### config.mk
export PLATFORM = asap7
export DESIGN_NAME = mem_io_bus
export DESIGN_NICKNAME = d
export VERILOG_FILES = /design/src/rtl/mem_io_bus_pkg.sv /design/src/rtl/mem_io_decode.sv /design/src/rtl/mem_io_bus.sv
export SDC_FILE = /design/constraint.sdc
export NUM_CORES = 1
export LEC_CHECK = 0
export ABC_AREA = 1
export ABC_CLOCK_PERIOD_IN_PS = 310
export BUFFER_PORTS_ARGS = -buffer_cell BUFx2_ASAP7_75t_R
export CORE_UTILIZATION = 45
export CORNER = BC
export DETAILED_ROUTE_END_ITERATION = 10
export PLACE_DENSITY = 0.72
export SETUP_SLACK_MARGIN = 50.0
export SLEW_MARGIN = 20
export SYNTH_ARGS = -nofsm -noshare
export SYNTH_HDL_FRONTEND = slang
export SYNTH_SLANG_ARGS = --single-unit
### constraint.sdc
# times in ps, capacitances in fF
create_clock -name clk -period 310 [get_ports clk]
set_clock_uncertainty 15 [all_clocks]
set_input_delay 15.5 -clock clk [delete_from_list [all_inputs] [get_ports clk]]
set_output_delay 15.5 -clock clk [all_outputs]
set_load 0.5 [all_outputs]
### src/rtl/mem_io_bus_pkg.sv
// rtl/mem_io_bus_pkg.sv - shared types, constants and helpers for the CPU memory/IO router
package mem_io_bus_pkg;

    typedef enum logic [1:0] {
        IDLE,
        RAM_RD,
        IO_WAIT,
        RESP
    } bus_state_e;

    localparam logic [15:0] BUS_ERR_DATA = 16'hDEAD;

    // Lowest byte address of the IO window: every bit above the channel field set.
    function automatic logic [31:0] io_base(input int addr_w, input int io_addr_w, input int ch_w);
        logic [31:0] top_mask;
        logic [31:0] low_mask;
        top_mask = (32'd1 << addr_w) - 32'd1;
        low_mask = (32'd1 << (io_addr_w + ch_w)) - 32'd1;
        return top_mask & ~low_mask;
    endfunction

    function automatic logic [1:0] lane_enable(input logic byte_acc, input logic a0);
        if (!byte_acc) begin
            return 2'b11;
        end
        return a0 ? 2'b10 : 2'b01;
    endfunction

endpackage

### src/rtl/mem_io_decode.sv
// rtl/mem_io_decode.sv - combinational region, channel and byte-lane decode of a CPU byte address
module mem_io_decode
    import mem_io_bus_pkg::*;
#(
    parameter int ADDR_W    = 19,
    parameter int N_IO      = 4,
    parameter int IO_ADDR_W = 8,
    parameter int CH_W      = $clog2(N_IO)
) (
    input  logic [ADDR_W-1:0]    addr_i,
    input  logic                 byte_i,
    output logic                 is_io_o,
    output logic [CH_W-1:0]      ch_o,
    output logic [IO_ADDR_W-1:0] io_addr_o,
    output logic [1:0]           be_o
);

    localparam logic [31:0]       IO_BASE = io_base(ADDR_W, IO_ADDR_W, CH_W);
    localparam logic [ADDR_W-1:0] IO_MASK = IO_BASE[ADDR_W-1:0];

    assign is_io_o   = (addr_i & IO_MASK) == IO_MASK;
    assign ch_o      = addr_i[IO_ADDR_W+CH_W-1:IO_ADDR_W];
    assign io_addr_o = addr_i[IO_ADDR_W-1:0];
    assign be_o      = lane_enable(byte_i, addr_i[0]);

endmodule

### src/rtl/mem_io_bus.sv
// rtl/mem_io_bus.sv - CPU router to RAM/BIOS and N IO channels with req/ack and bus-error timeout
// Optional access counters are built when MEM_IO_BUS_STATS_EN is defined.
module mem_io_bus
    import mem_io_bus_pkg::*;
#(
    parameter int ADDR_W    = 19,
    parameter int DATA_W    = 16,
    parameter int N_IO      = 4,
    parameter int IO_ADDR_W = 8,
    parameter int RAM_LAT   = 1,
    parameter int TIMEOUT   = 255
) (
    input  logic                   clk,
    input  logic                   reset,
    input  logic                   i_cpu_req,
    input  logic                   i_cpu_we,
    input  logic                   i_cpu_be,
    input  logic [ADDR_W-1:0]      i_cpu_addr,
    input  logic [DATA_W-1:0]      i_cpu_wdata,
    output logic [DATA_W-1:0]      o_cpu_rdata,
    output logic                   o_cpu_ack,
    output logic                   o_cpu_err,
    output logic [ADDR_W-2:0]      o_ram_addr,
    output logic [DATA_W-1:0]      o_ram_wdata,
    output logic [1:0]             o_ram_be,
    output logic                   o_ram_we,
    input  logic [DATA_W-1:0]      i_ram_rdata,
    input  logic                   i_bios_ena,
    input  logic [DATA_W-1:0]      i_bios_rdata,
    output logic [N_IO-1:0]        o_io_sel,
    output logic [IO_ADDR_W-1:0]   o_io_addr,
    output logic [DATA_W-1:0]      o_io_wdata,
    output logic                   o_io_we,
    output logic                   o_io_re,
    input  logic [N_IO*DATA_W-1:0] i_io_rdata,
    input  logic [N_IO-1:0]        i_io_ready
`ifdef MEM_IO_BUS_STATS_EN
    ,
    output logic [31:0]            o_stat_ram_cnt,
    output logic [31:0]            o_stat_io_cnt,
    output logic [15:0]            o_stat_err_cnt
`endif
);

    localparam int                CH_W       = $clog2(N_IO);
    localparam int                HALF_W     = DATA_W / 2;
    localparam logic [ADDR_W-2:0] BIOS_WORDS = (ADDR_W-1)'(4096);

    bus_state_e           state_q, state_d;
    logic [15:0]          cnt_q, cnt_d;
    logic [DATA_W-1:0]    rdata_q, rdata_d;
    logic                 err_q, err_d;
    logic                 accept;

    logic [ADDR_W-1:0]    addr_q;
    logic                 we_q, byte_q, is_io_q;
    logic [CH_W-1:0]      ch_q;
    logic [IO_ADDR_W-1:0] io_addr_q;
    logic [1:0]           be_q;
    logic [DATA_W-1:0]    wdata_q;

    logic                 dec_is_io;
    logic [CH_W-1:0]      dec_ch;
    logic [IO_ADDR_W-1:0] dec_io_addr;
    logic [1:0]           dec_be;
    logic                 bios_hit;

    mem_io_decode #(
        .ADDR_W   (ADDR_W),
        .N_IO     (N_IO),
        .IO_ADDR_W(IO_ADDR_W),
        .CH_W     (CH_W)
    ) u_decode (
        .addr_i   (i_cpu_addr),
        .byte_i   (i_cpu_be),
        .is_io_o  (dec_is_io),
        .ch_o     (dec_ch),
        .io_addr_o(dec_io_addr),
        .be_o     (dec_be)
    );

    // Byte reads come back zero-extended in the low lane.
    function automatic logic [DATA_W-1:0] lane_data(input logic byte_acc, input logic a0,
                                                    input logic [DATA_W-1:0] d);
        if (!byte_acc) begin
            return d;
        end
        return a0 ? {{HALF_W{1'b0}}, d[DATA_W-1:HALF_W]} : {{HALF_W{1'b0}}, d[HALF_W-1:0]};
    endfunction

    assign bios_hit = i_bios_ena && (addr_q[ADDR_W-1:1] < BIOS_WORDS);

    always_comb begin
        state_d   = state_q;
        cnt_d     = cnt_q;
        rdata_d   = rdata_q;
        err_d     = err_q;
        accept    = 1'b0;
        o_cpu_ack = 1'b0;
        o_cpu_err = 1'b0;
        o_ram_we  = 1'b0;
        o_io_we   = 1'b0;
        o_io_re   = 1'b0;
        o_io_sel  = '0;
        case (state_q)
            IDLE: begin
                if (i_cpu_req) begin
                    accept  = 1'b1;
                    cnt_d   = '0;
                    err_d   = 1'b0;
                    state_d = dec_is_io ? IO_WAIT : RAM_RD;
                end
            end
            // Writes spend a single cycle here to strobe RAM; reads wait out the RAM latency.
            RAM_RD: begin
                o_ram_we = we_q;
                if (we_q) begin
                    state_d = RESP;
                end else if (cnt_q == 16'(RAM_LAT)) begin
                    rdata_d = lane_data(byte_q, addr_q[0], bios_hit ? i_bios_rdata : i_ram_rdata);
                    state_d = RESP;
                end else begin
                    cnt_d = cnt_q + 16'd1;
                end
            end
            IO_WAIT: begin
                o_io_sel[ch_q] = 1'b1;
                if (cnt_q == '0) begin
                    o_io_we = we_q;
                    o_io_re = !we_q;
                end
                if (i_io_ready[ch_q]) begin
                    if (!we_q) begin
                        rdata_d = lane_data(byte_q, addr_q[0], i_io_rdata[ch_q*DATA_W +: DATA_W]);
                    end
                    state_d = RESP;
                end else if (cnt_q == 16'(TIMEOUT)) begin
                    err_d   = 1'b1;
                    rdata_d = BUS_ERR_DATA;
                    state_d = RESP;
                end else begin
                    cnt_d = cnt_q + 16'd1;
                end
            end
            RESP: begin
                o_cpu_ack = 1'b1;
                o_cpu_err = err_q;
                state_d   = IDLE;
            end
            default: state_d = IDLE;
        endcase
    end

    always_ff @(posedge clk) begin
        if (reset) begin
            state_q   <= IDLE;
            cnt_q     <= '0;
            rdata_q   <= '0;
            err_q     <= 1'b0;
            addr_q    <= '0;
            we_q      <= 1'b0;
            byte_q    <= 1'b0;
            is_io_q   <= 1'b0;
            ch_q      <= '0;
            io_addr_q <= '0;
            be_q      <= '0;
            wdata_q   <= '0;
        end else begin
            state_q <= state_d;
            cnt_q   <= cnt_d;
            rdata_q <= rdata_d;
            err_q   <= err_d;
            if (accept) begin
                addr_q    <= i_cpu_addr;
                we_q      <= i_cpu_we;
                byte_q    <= i_cpu_be;
                is_io_q   <= dec_is_io;
                ch_q      <= dec_ch;
                io_addr_q <= dec_io_addr;
                be_q      <= dec_be;
                wdata_q   <= i_cpu_be ? {2{i_cpu_wdata[HALF_W-1:0]}} : i_cpu_wdata;
            end
        end
    end

    assign o_cpu_rdata = rdata_q;
    assign o_ram_addr  = addr_q[ADDR_W-1:1];
    assign o_ram_wdata = wdata_q;
    assign o_ram_be    = be_q;
    assign o_io_addr   = io_addr_q;
    assign o_io_wdata  = wdata_q;

`ifdef MEM_IO_BUS_STATS_EN
    logic [31:0] stat_ram_q, stat_io_q;
    logic [15:0] stat_err_q;

    always_ff @(posedge clk) begin
        if (reset) begin
            stat_ram_q <= '0;
            stat_io_q  <= '0;
            stat_err_q <= '0;
        end else if (state_q == RESP) begin
            if (is_io_q) begin
                if (!(&stat_io_q)) stat_io_q <= stat_io_q + 32'd1;
            end else begin
                if (!(&stat_ram_q)) stat_ram_q <= stat_ram_q + 32'd1;
            end
            if (err_q && !(&stat_err_q)) stat_err_q <= stat_err_q + 16'd1;
        end
    end

    assign o_stat_ram_cnt = stat_ram_q;
    assign o_stat_io_cnt  = stat_io_q;
    assign o_stat_err_cnt = stat_err_q;
`endif

endmodule

### asap7_excerpts/config.mk
# Some lines of asap7/config.mk
# The design's config.mk overrides what is set with ?=.
export DONT_USE_CELLS          = *x1p*_ASAP7* *xp*_ASAP7*
export DONT_USE_CELLS          += SDF* ICG*
export IO_PLACER_H             ?= M4
export IO_PLACER_V             ?= M5
export PLACE_DENSITY ?= 0.60
export MIN_ROUTING_LAYER       ?= M2
export MIN_CLK_ROUTING_LAYER   ?= M4
export MAX_ROUTING_LAYER       ?= M7
### asap7_excerpts/tech.lef
# Some lines of asap7/lef/asap7_tech_1x_201209.lef
LAYER M1
  TYPE ROUTING ;
  DIRECTION VERTICAL ;
  PITCH 0.036 ;
  WIDTH 0.018 ;
END M1
LAYER M2
  TYPE ROUTING ;
  DIRECTION HORIZONTAL ;
  WIDTH 0.018 ;
  PITCH 0.045 0.036 ;
END M2
LAYER M3
  TYPE ROUTING ;
  DIRECTION VERTICAL ;
  PITCH 0.036 ;
  WIDTH 0.018 ;
END M3
LAYER M4
  TYPE ROUTING ;
  DIRECTION HORIZONTAL ;
  PITCH 0.048 ;
  WIDTH 0.024 ;
END M4
LAYER M5
  TYPE ROUTING ;
  DIRECTION VERTICAL ;
  PITCH 0.048 ;
  WIDTH 0.024 ;
END M5
LAYER M6
  TYPE ROUTING ;
  DIRECTION HORIZONTAL ;
  PITCH 0.064 ;
  WIDTH 0.032 ;
END M6
LAYER M7
  TYPE ROUTING ;
  DIRECTION VERTICAL ;
  PITCH 0.064 ;
  WIDTH 0.032 ;
  TYPE ROUTING ;
  DIRECTION VERTICAL ;
END M7
# Some lines of asap7/lef/asap7sc7p5t_28_R_1x_220121a.lef
SITE asap7sc7p5t
  CLASS CORE ;
  SIZE 0.054 BY 0.270 ;
END asap7sc7p5t
### asap7_excerpts/setRC.tcl
# Some lines of asap7/setRC.tcl
# kohm/um and fF/um, for estimates until the routed wires are extracted.
set_layer_rc -layer M2 -resistance 4.62311E-02 -capacitance 1.84542E-01
set_layer_rc -layer M3 -resistance 3.63251E-02 -capacitance 1.53955E-01
set_layer_rc -layer M4 -resistance 2.03083E-02 -capacitance 1.89434E-01
set_layer_rc -layer M5 -resistance 1.93005E-02 -capacitance 1.71593E-01
set_layer_rc -layer M6 -resistance 1.18619E-02 -capacitance 1.76146E-01
set_layer_rc -layer M7 -resistance 1.25311E-02 -capacitance 1.47030E-01
set_wire_rc -signal -resistance 3.23151E-02 -capacitance 1.73323E-01
set_wire_rc -clock -resistance 5.13971E-02 -capacitance 1.44549E-01
### asap7_excerpts/cells.lib
/* Parts of the Liberty data used for synthesis and timing (excerpt, values as in the source).
   Cells: for some kinds of gate, the type with the most instances after synthesis of the first run.
   Some cells of the worst setup path after layout of the first run are included. Delay tables are
   given for some arcs of that path. Where several tables fit an arc's edges, the slowest sets its
   delay; tables that set no delay on this path are left out. All files have the units and
   conditions of the first. Other cells, attributes and tables are omitted. */
/* asap7/lib/NLDM/asap7sc7p5t_AO_RVT_FF_nldm_211120.lib.gz */
library (asap7sc7p5t_AO_RVT_FF_nldm_211120) {
  delay_model : table_lookup;
  capacitive_load_unit (1,ff);
  leakage_power_unit : "1pW";
  time_unit : "1ps";
  voltage_unit : "1V";
  nom_temperature : 0;
  nom_voltage : 0.77;
  operating_conditions (PVT_0P77V_0C) {
    process : 1;
    temperature : 0;
    voltage : 0.77;
  }
  lu_table_template (delay_template_7x7_x1) {
    variable_1 : input_net_transition;
    variable_2 : total_output_net_capacitance;
  }
  cell (AO21x1_ASAP7_75t_R) {
    area : 0.08748;
    pin (Y) {
      direction : output;
      function : "(A1 * A2) + (B)";
      timing () {
        related_pin : "B";
        timing_sense : positive_unate;
        timing_type : combinational;
        when : "(!A1 * A2)";
        cell_fall (delay_template_7x7_x1) {
          index_1 ("5, 10, 20, 40, 80, 160, 320");
          index_2 ("0.72, 1.44, 2.88, 5.76, 11.52, 23.04, 46.08");
          values ( \
            "14.9859, 17.1689, 20.9613, 27.8794, 41.2786, 67.9014, 121.083", \
            "16.1007, 18.2854, 22.0666, 28.9953, 42.4014, 69.0261, 122.209", \
            "18.1893, 20.3957, 24.1997, 31.1317, 44.5267, 71.1549, 124.335", \
            "21.4145, 23.7052, 27.5874, 34.5734, 48.0512, 74.688, 127.859", \
            "26.231, 28.6314, 32.6428, 39.769, 53.2913, 80.0352, 133.199", \
            "33.7709, 36.3984, 40.5847, 47.8101, 61.3779, 88.0961, 141.433", \
            "45.2899, 48.1824, 52.787, 60.49, 74.245, 101.124, 154.347" \
          );
        }
      }
    }
    pin (A1) {
      direction : input;
      capacitance : 0.620008;
    }
    pin (A2) {
      direction : input;
      capacitance : 0.634173;
    }
    pin (B) {
      direction : input;
      capacitance : 0.634463;
    }
  }
}
/* asap7/lib/NLDM/asap7sc7p5t_INVBUF_RVT_FF_nldm_220122.lib.gz */
library (asap7sc7p5t_INVBUF_RVT_FF_nldm_211120) {
  lu_table_template (delay_template_7x7_x1) {
    variable_1 : input_net_transition;
    variable_2 : total_output_net_capacitance;
  }
  cell (BUFx6f_ASAP7_75t_R) {
    area : 0.1458;
    pin (Y) {
      direction : output;
      function : "A";
      timing () {
        related_pin : "A";
        timing_sense : positive_unate;
        timing_type : combinational;
        cell_fall (delay_template_7x7_x1) {
          index_1 ("5, 10, 20, 40, 80, 160, 320");
          index_2 ("2.88, 5.76, 11.52, 23.04, 46.08, 92.16, 184.32");
          values ( \
            "11.6621, 13.293, 16.0337, 20.8956, 30.1405, 48.369, 84.7359", \
            "13.3651, 14.9841, 17.745, 22.5971, 31.841, 50.0699, 86.4332", \
            "16.4406, 18.0847, 20.795, 25.6444, 34.9128, 53.1437, 89.5148", \
            "20.8547, 22.59, 25.426, 30.38, 39.6808, 57.9089, 94.2168", \
            "27.0463, 28.9333, 31.9833, 37.1106, 46.4456, 64.7215, 101.006", \
            "35.7222, 37.8226, 41.1084, 46.4533, 55.8543, 74.0139, 110.301", \
            "48.2373, 50.5824, 54.2681, 60.1279, 69.7688, 87.9994, 124.265" \
          );
        }
      }
    }
    pin (A) {
      direction : input;
      capacitance : 1.33316;
    }
  }
  cell (INVx1_ASAP7_75t_R) {
    area : 0.04374;
    leakage_power () {
      value : 32.6162;
    }
    pin (Y) {
      direction : output;
      function : "!A";
      timing () {
        related_pin : "A";
        timing_sense : negative_unate;
        timing_type : combinational;
        cell_fall (delay_template_7x7_x1) {
          index_1 ("5, 10, 20, 40, 80, 160, 320");
          index_2 ("0.72, 1.44, 2.88, 5.76, 11.52, 23.04, 46.08");
          values ( \
            "4.69356, 6.37879, 9.72935, 16.3992, 29.7051, 56.2699, 109.458", \
            "5.91043, 7.93671, 11.3697, 17.9746, 31.2557, 57.8164, 110.967", \
            "7.4414, 10.1602, 14.3589, 21.2492, 34.4354, 61.0358, 114.182", \
            "9.35102, 13.0167, 18.6943, 27.2499, 40.9069, 67.4718, 120.526", \
            "11.6061, 16.525, 24.021, 35.6269, 53.035, 80.1167, 133.667", \
            "14.0438, 20.6049, 30.6629, 45.8437, 69.4384, 104.651, 159.314", \
            "15.9662, 24.7547, 38.2493, 58.9832, 90.5531, 137.12, 207.424" \
          );
        }
      }
    }
    pin (A) {
      direction : input;
      capacitance : 0.683716;
    }
  }
}
/* asap7/lib/NLDM/asap7sc7p5t_OA_RVT_FF_nldm_211120.lib.gz */
library (asap7sc7p5t_OA_RVT_FF_nldm_211120) {
  cell (OA21x2_ASAP7_75t_R) {
    area : 0.10206;
    leakage_power () {
      value : 118.393;
    }
    pin (Y) {
      direction : output;
      function : "(A1 * B) + (A2 * B)";
    }
    pin (A1) {
      direction : input;
      capacitance : 0.618357;
    }
    pin (A2) {
      direction : input;
      capacitance : 0.64849;
    }
    pin (B) {
      direction : input;
      capacitance : 0.636321;
    }
  }
}
/* asap7/lib/NLDM/asap7sc7p5t_SIMPLE_RVT_FF_nldm_211120.lib.gz */
library (asap7sc7p5t_SIMPLE_RVT_FF_nldm_250407) {
  cell (NAND2x1_ASAP7_75t_R) {
    area : 0.08748;
    cell_leakage_power : 73.0228;
    leakage_power () {
      value : 73.0228;
    }
    pin (Y) {
      direction : output;
      function : "(!A) + (!B)";
    }
    pin (A) {
      direction : input;
      capacitance : 1.07898;
    }
    pin (B) {
      direction : input;
      capacitance : 1.08055;
    }
  }
}
/* asap7/lib/NLDM/asap7sc7p5t_SEQ_RVT_FF_nldm_220123.lib */
library (asap7sc7p5t_SEQ_RVT_FF_nldm_220123) {
  cell (DFFHQNx1_ASAP7_75t_R) {
    area : 0.2916;
    leakage_power () {
      value : 150.698;
    }
    pin (QN) {
      direction : output;
      function : "IQN";
    }
    pin (CLK) {
      direction : input;
      capacitance : 0.52201;
    }
    pin (D) {
      direction : input;
      capacitance : 0.62135;
    }
    ff (IQN,IQNN) {
      clocked_on : "CLK";
      next_state : "!D";
    }
  }
}
* Cells and area after synthesis of the first run, for the excerpt's cell types
Cells by type:
- INVx1 | count 106, area of all instances 4.636 µm²
- NAND2x1 | count 91, area of all instances 7.961 µm²
- OA21x2 | count 78, area of all instances 7.961 µm²
- DFFHQNx1 | count 74, area of all instances 21.578 µm²
- AO21x1 | count 42, area of all instances 3.674 µm²
- BUFx6f | count 4, area of all instances 0.583 µm²
- types not in the excerpt (26) | count 320, area of all instances 33.403 µm²
- total | count 715, area of all instances 79.796 µm²

* Cell delays on the worst setup path of the routed design of the first run
Extracted parasitics: loads include the wires, and delays are computed at the effective capacitance, not at the whole load.
Launch: path kind register -> register, clock arrival at the launching flip-flop 47.9 ps
Arc by arc:
- DFFHQNx2 | arc CLK to QN, transitions rise to fall, wire delay to the input 0.0 ps, input slew 18.8 ps, load capacitance 4.47 fF, cell delay 51.4 ps, arrival at the output 99.2 ps
- BUFx6f | arc A to Y, transitions fall to fall, wire delay to the input 0.3 ps, input slew 26.4 ps, load capacitance 5.31 fF, cell delay 19.0 ps, arrival at the output 118.5 ps
- AND3x1 | arc A to Y, transitions fall to fall, wire delay to the input 0.8 ps, input slew 9.2 ps, load capacitance 1.74 fF, cell delay 14.2 ps, arrival at the output 133.5 ps
- BUFx3 | arc A to Y, transitions fall to fall, wire delay to the input 0.1 ps, input slew 11.2 ps, load capacitance 37.94 fF, cell delay 29.4 ps, arrival at the output 163.1 ps
- NOR2x1 | arc B to Y, transitions fall to rise, wire delay to the input 24.7 ps, input slew 103.3 ps, load capacitance 5.07 fF, cell delay 38.9 ps, arrival at the output 226.7 ps
- INVx1 | arc A to Y, transitions rise to fall, wire delay to the input 0.7 ps, input slew 54.9 ps, load capacitance 3.91 fF, cell delay 23.9 ps, arrival at the output 251.3 ps
- AO21x1 | arc B to Y, transitions fall to fall, wire delay to the input 0.5 ps, input slew 32.4 ps, load capacitance 1.14 fF, cell delay 21.5 ps, arrival at the output 273.3 ps
- NOR2x1 | arc A to Y, transitions fall to rise, wire delay to the input 0.1 ps, input slew 10.0 ps, load capacitance 0.66 fF, cell delay 7.9 ps, arrival at the output 281.3 ps
End of the path: arrival time 281.3 ps, data required time 335.4 ps, slack 54.1 ps

==> results.txt, run 1 <==
- The flow ran to the end, and the final reports show no timing, DRC or antenna violations.
- Cell at the slowest stage of the critical path: DFFHQNx2
- In this design, the critical path's most frequently occurring cell is NOR2x1.
- The die covers 234.6 sq um.
* Final number of hold-violating endpoints: 0
- Final global-route overflow total: 0
- In this run, CTS created clock tree buffers numbering 9.
* Kind of start point of the critical path: flop
* Routability-driven placement congestion ratio: 0.5563
* Final setup violating endpoints: 0
* Fraction of layout instances using a drive strength above 1: 52.66%
- For this run, the slowest stage of the critical path takes 51 ps.
- For this run, the total global-route usage over all layers was measured as 11.98%.
- Clock-pin slew was measured on the worst setup and hold paths at 20 ps.
- Via density per instance: 6.305
- Data arrives at the worst endpoint at 281 ps.
- In this run the tool buffered the top-level ports with 225 buffer cells.
- Relative to the synthesized area, the layout overhead comes to 41.42%.
* Fin util: 64.21%
- After routing, the total negative slack on setup checks comes to 0 ps.
* Largest net degree at the start of global routing: 40
- The layout has 885 filler cells.
* Fraction of the yosys area taken by sequential cells: 27.04%
* P per Cell Area: 19,150 nW/um^2
- Max-cap violations in this run came to 0.
- 226 I/O pins were placed.
- Setup WS pre-CTS: 31.86 ps
- The first global-routing pass estimated 3556 microns of wire.
- Dividing the detail-routed wire length by the instance count gives 1.890 microns.
* Clock sink count: 74
- Counting every net in the synthesized netlist gives 856.
- Overall die height: 15.32 microns
- Lkg Pwr: 69.27 nW
- Worst hold slack across all endpoints: 1.657 ps
* Fin worst setup slack: 54.06 ps
- Non-filler instance count after layout: 1,209
- The HPWL after detailed placement is 1569 microns.
* Gate count after technology mapping: 715
- Vias in the first global route: 7,380
* Clk root buf: BUFx4
- After synthesis, the netlist uses 32 different library cells.
- Synthesis inferred 74 register bits.
- Worst-skew pair later-pin latency: 49 ps
- Type of element capturing the critical path: flop
- Once the floorplan was initialized, standard cells occupied 45.40% of the core.
* Peak supply drop: 0.005750 V
* Slew margin rel.: 65.00%
* Timing-limited maximum frequency: 3907 MHz
- Global routing usage on M3: 23.48%
* Aggregate routed wire length: 2285 microns
- Crit Path Max Fanout: 39
- Cells traversed along the worst timing path: BUFx6f > AND3x1 > BUFx3 > NOR2x1 > INVx1 > AO21x1 > NOR2x1
* Slew at the pin closest to its max-slew limit: 112.0 ps
- H-tree depth: 3
- The worst hold path belongs to the class input pin to flop.
- The critical path in this run is classified as flop to flop.
- From left edge to right edge, the die measures 15.32 microns.
- DRC errors left: 0
* Antenna viol nets, final: 0
* Required @ worst endpoint: 335 ps
- Global routing M2 resource utilization: 25.02%
* Clock Tree Buf Depth: 2
* Inst Count DP: 989
- At the end of the flow, the number of nets in the layout was 1,247.
* Min cycle time layout: 255.9 ps
- Ratio of final minimum period to clock period: 82.56%
- The floorplan step defined a core boundary enclosing 175.7 sq um.
- 0 antenna diodes ended up in the layout.
* Post-synthesis average cell area: 0.1116 sq um
- The final route contains 7,623 vias.
* Layer with the highest usage after global routing: M2
- Yosys Warn Count: 1
- M4 Track Usage GR: 5.955%
- Initial drt markers: 75
* Number of detailed-route iterations in the first pass: 4
* Number of slew-limit violations in the final report: 0
- Setup repair after global routing missed its margin: yes
- Synth Cell Area: 79.80 sq um
* Clock tree from TritonCTS: done
* Cell Rows: 49
-- Yosys cell counts --
| cell type | count | area share, % |
|---|---|---|
| OR5x1 | 1 | 0.15 |
| BUFx2 | 51 | 4.7 |
| NOR2x2 | 3 | 0.55 |
| AO21x1 | 42 | 4.6 |
| BUFx3 | 5 | 0.55 |
| AND2x2 | 24 | 2.6 |
| DFFHQNx1 | 74 | 27 |
| BUFx6f | 4 | 0.73 |
| AO22x1 | 2 | 0.33 |
| OAI22x1 | 4 | 0.73 |
| INVx2 | 4 | 0.29 |
| AOI22x1 | 17 | 3.1 |
| AND4x1 | 2 | 0.26 |
| AOI21x1 | 56 | 8.2 |
| OR2x2 | 3 | 0.33 |
| NAND3x1 | 16 | 3.2 |
| INVx1 | 106 | 5.8 |
| INVx4 | 1 | 0.11 |
| OA211x2 | 1 | 0.15 |
| AND3x1 | 20 | 2.2 |
| BUFx4f | 1 | 0.15 |
| NOR3x1 | 1 | 0.20 |
| OAI21x1 | 32 | 4.7 |
| NAND2x1 | 91 | 10 |
| AOI211x1 | 3 | 0.66 |
| OA21x2 | 78 | 10 |
| INVx3 | 1 | 0.091 |
| NAND2x2 | 2 | 0.37 |
| NAND3x2 | 1 | 0.37 |
| NOR2x1 | 63 | 6.9 |
| XOR2x2 | 4 | 0.80 |
| OR3x1 | 2 | 0.22 |
-- cells in the final DEF (no fill, tap or decap), drive strengths merged, types with 20 or more instances in the layout --
cell type / n
DFFHQN: 74
OA21: 78
OAI21: 32
NAND2: 93
BUF: 452
INV: 115
AND2: 24
NOR2: 66
AOI21: 56
AO21: 42
AND3: 20
-- worst paths after layout --
path	depth (start not counted)	startpoint	end	slack (ps)
worst min-delay path	6	i_io_rdata[56]	o_cpu_rdata[0]	2
worst min register to register	1	o_ram_be[0]	o_ram_be[0]	22
worst max register to register	7	state_q[1]	cnt_q[4]	54
worst max-delay path	7	state_q[1]	cnt_q[4]	54
-- kinds of logic after synthesis --
family / synth area share (%)
buffers and inverters: 12.39
xor gates and xnor gates: 0.8039
AOI/OAI and AO/OA: 32.41
and+or+nand+nor: 27.35
DFF: 27.04
-- flip-flops by register name, summed over array words and instances, names as in the netlist --
signal / cells
o_ram_be: 2
byte_q: 1
o_cpu_rdata: 16
o_io_wdata: 16
err_q: 1
state_q: 2
we_q: 1
addr_q: 19
cnt_q: 16
-- repair_timing --
| action | 4_1_cts | 5_1_grt |
|---|---|---|
| hold buffers | 191 | 7 |
| hold endpoints to repair | 56 | 7 |
| setup endpoints to repair | 36 | 25 |
| setup buffers | 3 | 3 |
| resized for setup | 3 | 10 |
| pin swaps | 1 | 0 |
-- metrics by stage --
stage / power, mW / instance area, sq um
after floorplan: 1.534 / 79.80
after global placement: 1.745 / 95.31
after detailed placement: 1.748 / 95.31
after CTS: 2.124 / 111.8
after global routing: 2.233 / 112.8
final: 2.161 / 112.8
-- layer usage --
layer  wire (microns)  vias up
M6                  0        0
M4                280      156
M1                  -     3065
M7                  0        -
M3               1060      524
M2                793     3878
M5                149        0
-- worst max-delay path: cells and delay by family (launching register included) --
kind	cells	cell delay [ps]
AO/OA/AOI/OAI	1	21
AND/OR/NAND/NOR	3	61
buffers and inverters	3	72
flip-flops	1	51
-- layout make-up --
class / count / area [sq um] / share of cell area (%)
Tap cell: 98 / 2.858 / 2.532
Multi-Input combinational cell: 468 / 48.51 / 42.98
Clock buffer: 11 / 1.268 / 1.124
Sequential cell: 74 / 21.62 / 19.16
Inverter: 112 / 5.045 / 4.470
Timing Repair Buffer: 441 / 32.62 / 28.90
Clock inverter: 5 / 0.9331 / 0.8269
-- power by group --
group / switching [mW] / total, mW / internal [mW]
Clock: 0.153 / 0.265 / 0.112
Sequential: 0.0693 / 0.609 / 0.540
Combinational: 0.694 / 1.29 / 0.592
Total: 0.916 / 2.16 / 1.24
(Power assumes the default switching activity.)
==> inputs of run 2 (changes only) <==
Settings changed: ABC_CLOCK_PERIOD_IN_PS 310 to 265.
Clock period 310 ps to 265 ps, I/O delays scaled along.
==> results.txt, run 2 (synthesis results as in run 1) <==
- Final global-route overflow total: 0 (unchanged)
* Final Cell Area: 125.2 sq um (+11%)
* Hold worst-path end: o_cpu_rdata[2]
- The M2 capacity usage during global routing came to 26.27% (+1.3 points).
- The total CTS buffers is 9 (unchanged).
- The number of nets at the end of the flow came to 1,346 (+7.9%).
- In this run the critical register-to-register path is launched from cnt_q[0].
- The global router's overall resource usage is 13.17% (+1.2 points).
- The maximum number of pins on one net before global-route repair was 40 (unchanged).
* Layer with the highest usage after global routing: M3
* Fraction of layout instances using a drive strength above 1: 59.92% (+7.3 points)
- The register with the most flip-flops in the final layout is addr_q.
- The CTS clock-pin slew for the worst setup and hold paths was 20 ps (about the same).
* Type of element capturing the critical path: flop
- Aggregate routed wire length: 2581 microns (+13%)
- The min-delay analysis places its worst path in the category input pin to flop.
- The critical path is of the flop to flop type.
- Routability-driven placement congestion ratio: 0.5879 (+5.7%)
- Setup repair after global routing missed its margin: yes
- The floorplan die height was 15.32 microns (unchanged).
- Die Outline Area: 234.6 sq um (unchanged)
* Mean routed wirelength per cell: 1.973 microns (+4.4%)
* Worst Hold Path Cells: 6 (unchanged)
- The via-per-instance ratio was 6.345 (+0.63%).
- Cell Rows: 49 (unchanged)
- Wire length of the first global-routing pass: 3885 microns (+9.3%)
- TritonCTS built the clock tree.
- The worst reg-to-reg path cell count was 10 (+3).
- Lkg Pwr: 84.11 nW (+21%)
- Clock sink count: 74 (unchanged)
* DRC errors left: 0 (unchanged)
- The number of diodes is 0 (unchanged).
* Ratio of final minimum period to clock period: 85.73% (+3.2 points)
- Number of slew-limit violations in the final report: 0 (unchanged)
- The fill cell instance count of the final layout is 826 (-6.7%).
* Required @ worst endpoint: 288 ps (-47 ps)
- Flip-flop count of the largest register after layout: 19 (unchanged)
- In this run the critical register-to-register path is captured at cnt_q[6].
- The count of final hold-check violations was 0 (unchanged).
- Min cycle time layout: 227.2 ps (-28.75 ps)
* Most used cells in the layout excluding fill and tap cells: BUFx2, INVx1, NAND2x1
- The die width came to 15.32 microns (unchanged).
- Kind of start point of the critical path: flop
- The worst ir drop on vdd is 0.007196 V (+25%).
- The arrival time at the worst endpoint is 250 ps (-31 ps).
* Slew margin rel.: 71.04% (+6.0 points)
* H-tree depth: 3 (unchanged)
* Internal reg-to-reg setup slack: 38 ps (-16 ps)
- Worst-skew pair later-pin latency: 50 ps (about the same)
- The count of TritonRoute iterations in the first routing pass is 4 (unchanged).
- Cells traversed along the worst timing path: INVx2 > NAND2x1 > NOR2x1 > NAND2x1 > BUFx3 > OAI21x1 > AOI211x1 > BUFx6f > OR2x2 > AOI21x1
* PortBufs: 225 (unchanged)
* Clock Tree Buf Depth: 2 (unchanged)
- Via count of the routed design: 8,299 (+8.9%)
- The core footprint is 175.7 sq um (unchanged).
- The cell area reported after detailed placement is 97.15 sq um (+1.9%).
- The M3 track utilization from global routing came to 26.81% (+3.3 points).
* Most used cell, CP: NAND2x1
- Vias in the first global route: 7,996 (+8.3%)
- Initial drt markers: 136 (+81%)
- The slowest stage of the critical path is the DFFHQNx2 cell.
- The flow ran to the end, and the final reports show no timing, DRC or antenna violations.
* Slew at the pin closest to its max-slew limit: 92.68 ps (-19.31 ps)
- The number of max-capacitance violations reported is 0 (unchanged).
* M4 Track Usage GR: 6.348% (+0.39 points)
* Top-level I/O count: 226 (unchanged)
* Most common cell after layout, fill and taps aside: BUFx2
* Worst hold path startpoint: i_io_rdata[58]
* Crit Path Max Fanout: 5 (-87%)
- Starting density of the core: 45.40% (unchanged)
* Synthesis-to-layout area growth: 56.95%
- The aggregate negative setup slack is 0 ps (unchanged).
- The number of nets still failing antenna checks after routing is 0 (unchanged).
- Slowest Stage Delay on Critical Path: 53 ps (+2 ps)
* Clk root buf: BUFx4
* Final HPWL from detailed placement: 1591 microns (+1.4%)
- The count of final setup violators is 0 (unchanged).
* P per Cell Area: 23,320 nW/um^2 (+22%)
* Timing-limited maximum frequency: 4402 MHz (+13%)
run 2: cell types whose count changed in the layout (fill, tap and decap cells not counted), sizes merged:
cell,before,now
CKINVDC,2,1
INV,115,116
BUF,452,551
run 2: worst max path at each step:
stage                     from  cells after the start         endpoint  slack (ps)
detailed placement   addr_q[8]                      9   o_cpu_rdata[4]          17
CTS                 state_q[1]                      6          o_io_re          40
global route          cnt_q[0]                     10         cnt_q[6]          30
global placement     addr_q[8]                      9  o_cpu_rdata[11]          20
floorplan           state_q[0]                      9         cnt_q[7]          35
finish                cnt_q[0]                     10         cnt_q[6]          38
run 2: metrics by stage:
| stage | hold WS, ps | utilization (%) | total power [mW] | std cells | setup WS, ps |
|---|---|---|---|---|---|
| floorplan | 3.821 | - | 1.843 | 715 | 34.85 |
| global placement | 15.30 | 55.28 | 2.106 | 998 | 20.49 |
| detailed placement | 15.39 | 55.28 | 2.110 | 998 | 17.41 |
| CTS | -5.406 | 68.51 | 2.748 | 1262 | 40.47 |
| global route | 0.4101 | 71.26 | 3.004 | 1308 | 30.35 |
| finish | 0.7283 | 71.26 | 2.920 | 1308 | 37.81 |
run 2: critical path, delay by kind of cell, from the launching register on:
kind | cells | cell delay, ps
flip-flops | 1 | 53
AO/OA/AOI/OAI | 3 | 53
buffers and inverters | 3 | 49
AND/OR/NAND/NOR | 4 | 44
run 2: layer usage:
| metal | routed length [microns] | part of all wire [%] |
|---|---|---|
| M2 | 828 | 32 |
| M3 | 1262 | 49 |
| M4 | 331 | 13 |
| M5 | 158 | 6.1 |
| M6 | 0 | 0 |
| M7 | 0 | 0 |
run 2: area by class of cell:
type                    instances  area (sq um)  share of cell area [%]
well taps                      98         2.858                   2.282
repair buffers                540         42.78                   34.16
flip-flops and latches         74         21.74                   17.36
clock inverters                 5        0.7144                  0.5704
clock buffers                  11         1.473                   1.176
multi-input cells             468         50.48                   40.30
inverters                     112         5.205                   4.156
run 2: repair_timing:
item	in CTS	in global routing
gates cloned	5	3
pin swaps	25	23
hold buffers	211	8
setup endpoints to repair	38	46
gates resized for setup	61	21
setup buffers	32	35
hold endpoints to repair	56	4
run 2: report_power, final:
part | switching [mW] | internal [mW] | leakage [nW] | total (mW)
clock | 0.182 | 0.156 | 1.63 | 0.337
sequential | 0.0807 | 0.634 | 12.5 | 0.714
combinational | 0.947 | 0.922 | 70.0 | 1.87
total | 1.21 | 1.71 | 84.1 | 2.92
==> inputs of run 3 (changes only) <==
Settings changed: ABC_AREA 1 to not set, PLACE_DENSITY 0.72 to 0.73.
==> results.txt, run 3 <==
- Post-synthesis average cell area: 0.1120 sq um (+0.36%)
* Starting density of the core: 45.71% (+0.31 points)
- The worst register-to-register path begins at addr_q[9].
- Ranked by flip-flop count, first place goes to addr_q.
- The Yosys warning count came to 1 (unchanged).
- Clock tree from TritonCTS: done
* Fin worst setup slack: 30.22 ps (-7.588 ps)
- Clk root buf: BUFx4
- Final global-route overflow total: 0 (unchanged)
- List of most frequent post-synthesis cells: INVx1, OA211x2, DFFHQNx1, BUFx2, AO21x1
* R2R depth: 7 (-3)
* Max-cap violations: 0 (unchanged)
- The synthesized design spends more area on one cell type than any other, namely DFFHQNx1.
- Vias in the first global route: 7,084 (-11%)
- Slowest Stage Delay on Critical Path: 53 ps (about the same)
- CP delay by family, top: compound AO/OA/AOI/OAI gates
- The final critical path time including I/O delays and setup was 234.8 ps (+7.588 ps).
- Net total in the final layout: 1,111 (-17%)
* Flip-flop count of the largest register after layout: 19 (unchanged)
- Cells traversed along the worst timing path: NAND2x1 > OA211x2 > OA31x2 > OA211x2 > BUFx6f > XNOR2x2 > AND2x2
- The number of stages on the worst hold path is 4 (-2).
* Die Outline Area: 219.5 sq um (-6.4%)
* Hold worst-path end: addr_q[10]
- Most used cells in the layout excluding fill and tap cells: BUFx2, INVx1, OA211x2
* Final Cell Area: 101.8 sq um (-19%)
- The final cell utilization of the core was 62.95% (-8.3 points).
- Cell types with the largest area share after synthesis: DFFHQNx1, OA211x2, INVx1, BUFx2, AO21x1
- The fraction of layout cells with a size suffix above 1 was 59.28% (-0.64 points).
* Ratio of final minimum period to clock period: 88.60% (+2.9 points)
- The via count of the routed design was 7,280 (-12%).
* Final number of hold-violating endpoints: 0 (unchanged)
* Aggregate routed wire length: 2175 microns (-16%)
* P per Cell Area: 20,030 nW/um^2 (-14%)
* Initial drt markers: 176 (+29%)
- The worst ir drop on vdd came to 0.005336 V (-26%).
- Slew margin rel.: 71.86% (+0.82 points)
* Proportion of synthesized flip-flops having asynchronous set or reset: 0% (unchanged)
- Final HPWL from detailed placement: 1558 microns (-2.0%)
- INVx1 is the most common cell in the netlist.
- The maximum number of pins on one net before global-route repair was 45 (+13%).
- Number of slew-limit violations in the final report: 0 (unchanged)
* Crit Path Max Fanout: 6 (+1)
* PortBufs: 225 (unchanged)
* Critical path type: flop to flop
* Total placed instance area: 89.33 sq um (-8.0%)
- Clock sink count: 74 (unchanged)
* Via density per instance: 6.810 (+7.3%)
- The fmax came to 4259 MHz (-3.2%).
* Clock Tree Buf Depth: 2 (unchanged)
* Slew at the pin closest to its max-slew limit: 90.06 ps (-2.619 ps)
- Lkg Pwr: 67.70 nW (-20%)
* Wire length of the first global-routing pass: 3225 microns (-17%)
- The share of the synthesized area in the top cell type is 29.19% (+2.1 points).
- Total CTS buffers: 9 (unchanged)
- Type of element capturing the critical path: flop
- The number of H-tree branching levels is 3 (unchanged).
- Number of detailed-route iterations in the first pass: 4 (unchanged)
- Required @ worst endpoint: 289 ps (about the same)
- The run finished with clean final reports.
- The aggregate negative setup slack is 0 ps (unchanged).
* Final setup violating endpoints: 0 (unchanged)
- Kind of start point of the critical path: flop
* Internal reg-to-reg setup slack: 30 ps (-8 ps)
* Total power of the final layout: 2.039 mW (-30%)
* Flip-flop and latch count after synthesis: 74 (unchanged)
* DRC errors left: 0 (unchanged)
- The library cell used most frequently in the layout, excluding fill and tap cells, is BUFx2.
* Placeable Area: 161.7 sq um (-8.0%)
- The CTS clock-pin slew for the worst setup and hold paths was 17 ps (-3 ps).
- The synthesized instance count is 660 (-7.7%).
- The number of nets produced by synthesis was 801 (-6.4%).
- Setup repair after global routing missed its margin: yes
- Antenna viol nets, final: 0 (unchanged)
- Die X: 14.82 microns (-3.3%)
- Synthesis-to-layout area growth: 37.71%
- The most used flip-flop cell after synthesis is DFFHQNx1.
* Worst-skew pair later-pin latency: 48 ps (-2 ps)
- Counting stages on the worst path, the most repeated cell is OA211x2.
- Overall die height: 14.82 microns (-3.3%)
- Setup WS pre-CTS: 12.21 ps (-5.201 ps)
- The global router's overall resource usage was 11.51% (-1.7 points).
* Synth cell types: 35 (+9.4%)
- Cell Rows: 47 (-4.1%)
- Routability-driven placement congestion ratio: 0.5814 (-1.1%)
* Hold Path Class: input pin to flop
- The final routed wire length divided by cell count was 2.035 microns (+3.1%).
- Fraction of the yosys area taken by sequential cells: 29.19% (+2.1 points)
- The number of ports placed on the die boundary is 226 (unchanged).
- The arrival time at the worst endpoint was 259 ps (+8 ps).
- The count of buffering cells on the critical path with inverters included was 1 (-2).
- Cell at the slowest stage of the critical path: DFFHQNx2
- Diodes inserted: 0 (unchanged)
- The mapped cell area came to 73.92 sq um (-7.4%).
* RR Endpoint: cnt_q[0]
- Worst hold path startpoint: i_cpu_addr[10]
[run 3: kinds of logic after synthesis]
family,Yosys count,share of synthesized area (%)
flip-flops,74,29.19
AND/OR/NAND/NOR,211,26.69
AO/OA/AOI/OAI,193,29.47
XOR/XNOR,1,0.2170
buffers and inverters,181,14.44
[run 3: repair_timing]
item | 4_1_cts | 5_1_grt
pin swaps | 16 | 10
setup endpoints to repair | 39 | 37
endpoints found under the hold margin | 48 | 6
gates resized for setup | 25 | 15
setup buffers | 13 | 9
cloned | 3 | 1
hold buffers | 91 | 6
[run 3: worst reg2reg max path, stage by stage (launching register included)]
cell	delay, ps
DFFHQNx2	53
NAND2x1	8
OA211x2	33
OA31x2	21
OA211x2	37
BUFx6f	23
XNOR2x2	23
AND2x2	14
[run 3: how the worst max path moves through the flow]
stage	startpoint	end	cells after the start
6_report	addr_q[9]	cnt_q[0]	7
5_1_grt	cnt_q[3]	cnt_q[0]	7
4_1_cts	cnt_q[8]	o_io_re	5
3_5_place_dp	cnt_q[8]	o_cpu_rdata[15]	6
3_3_place_gp	cnt_q[8]	o_cpu_rdata[11]	6
2_1_floorplan	addr_q[9]	cnt_q[13]	9
[run 3: metrics by stage]
stage	cells	hold slack, ps
after floorplan	660	9.326
after global placement	930	11.85
after detailed placement	930	12.36
after CTS	1053	0.1576
after global routing	1069	0.3611
final	1069	2.073
[run 3: area by class of cell]
class | instances | area [sq um]
clock buffers | 12 | 1.181
clock inverters | 4 | 0.3208
well taps | 94 | 2.741
repair buffers | 368 | 28.42
multi-input cells | 407 | 42.66
fillers | 871 | 59.92
inverters | 110 | 4.870
flip-flops and latches | 74 | 21.61
[run 3: power breakdown]
part / internal [mW] / leakage, nW / switching (mW)
Sequential: 0.571 / 12.1 / 0.0439
Clock: 0.109 / 1.09 / 0.154
Combinational: 0.619 / 54.5 / 0.542
Total: 1.30 / 67.7 / 0.740
[run 3: per-layer routing]
layer	GRT usage [%]	wire length [microns]	up-vias	share of wire, %
M2	22.45	671	3690	31
M4	3.142	220	189	10
M1	-	-	2849	-
M5	5.872	198	2	9.1
M3	24.51	1084	550	50
M7	0	0	-	0
M6	0	0	0	0
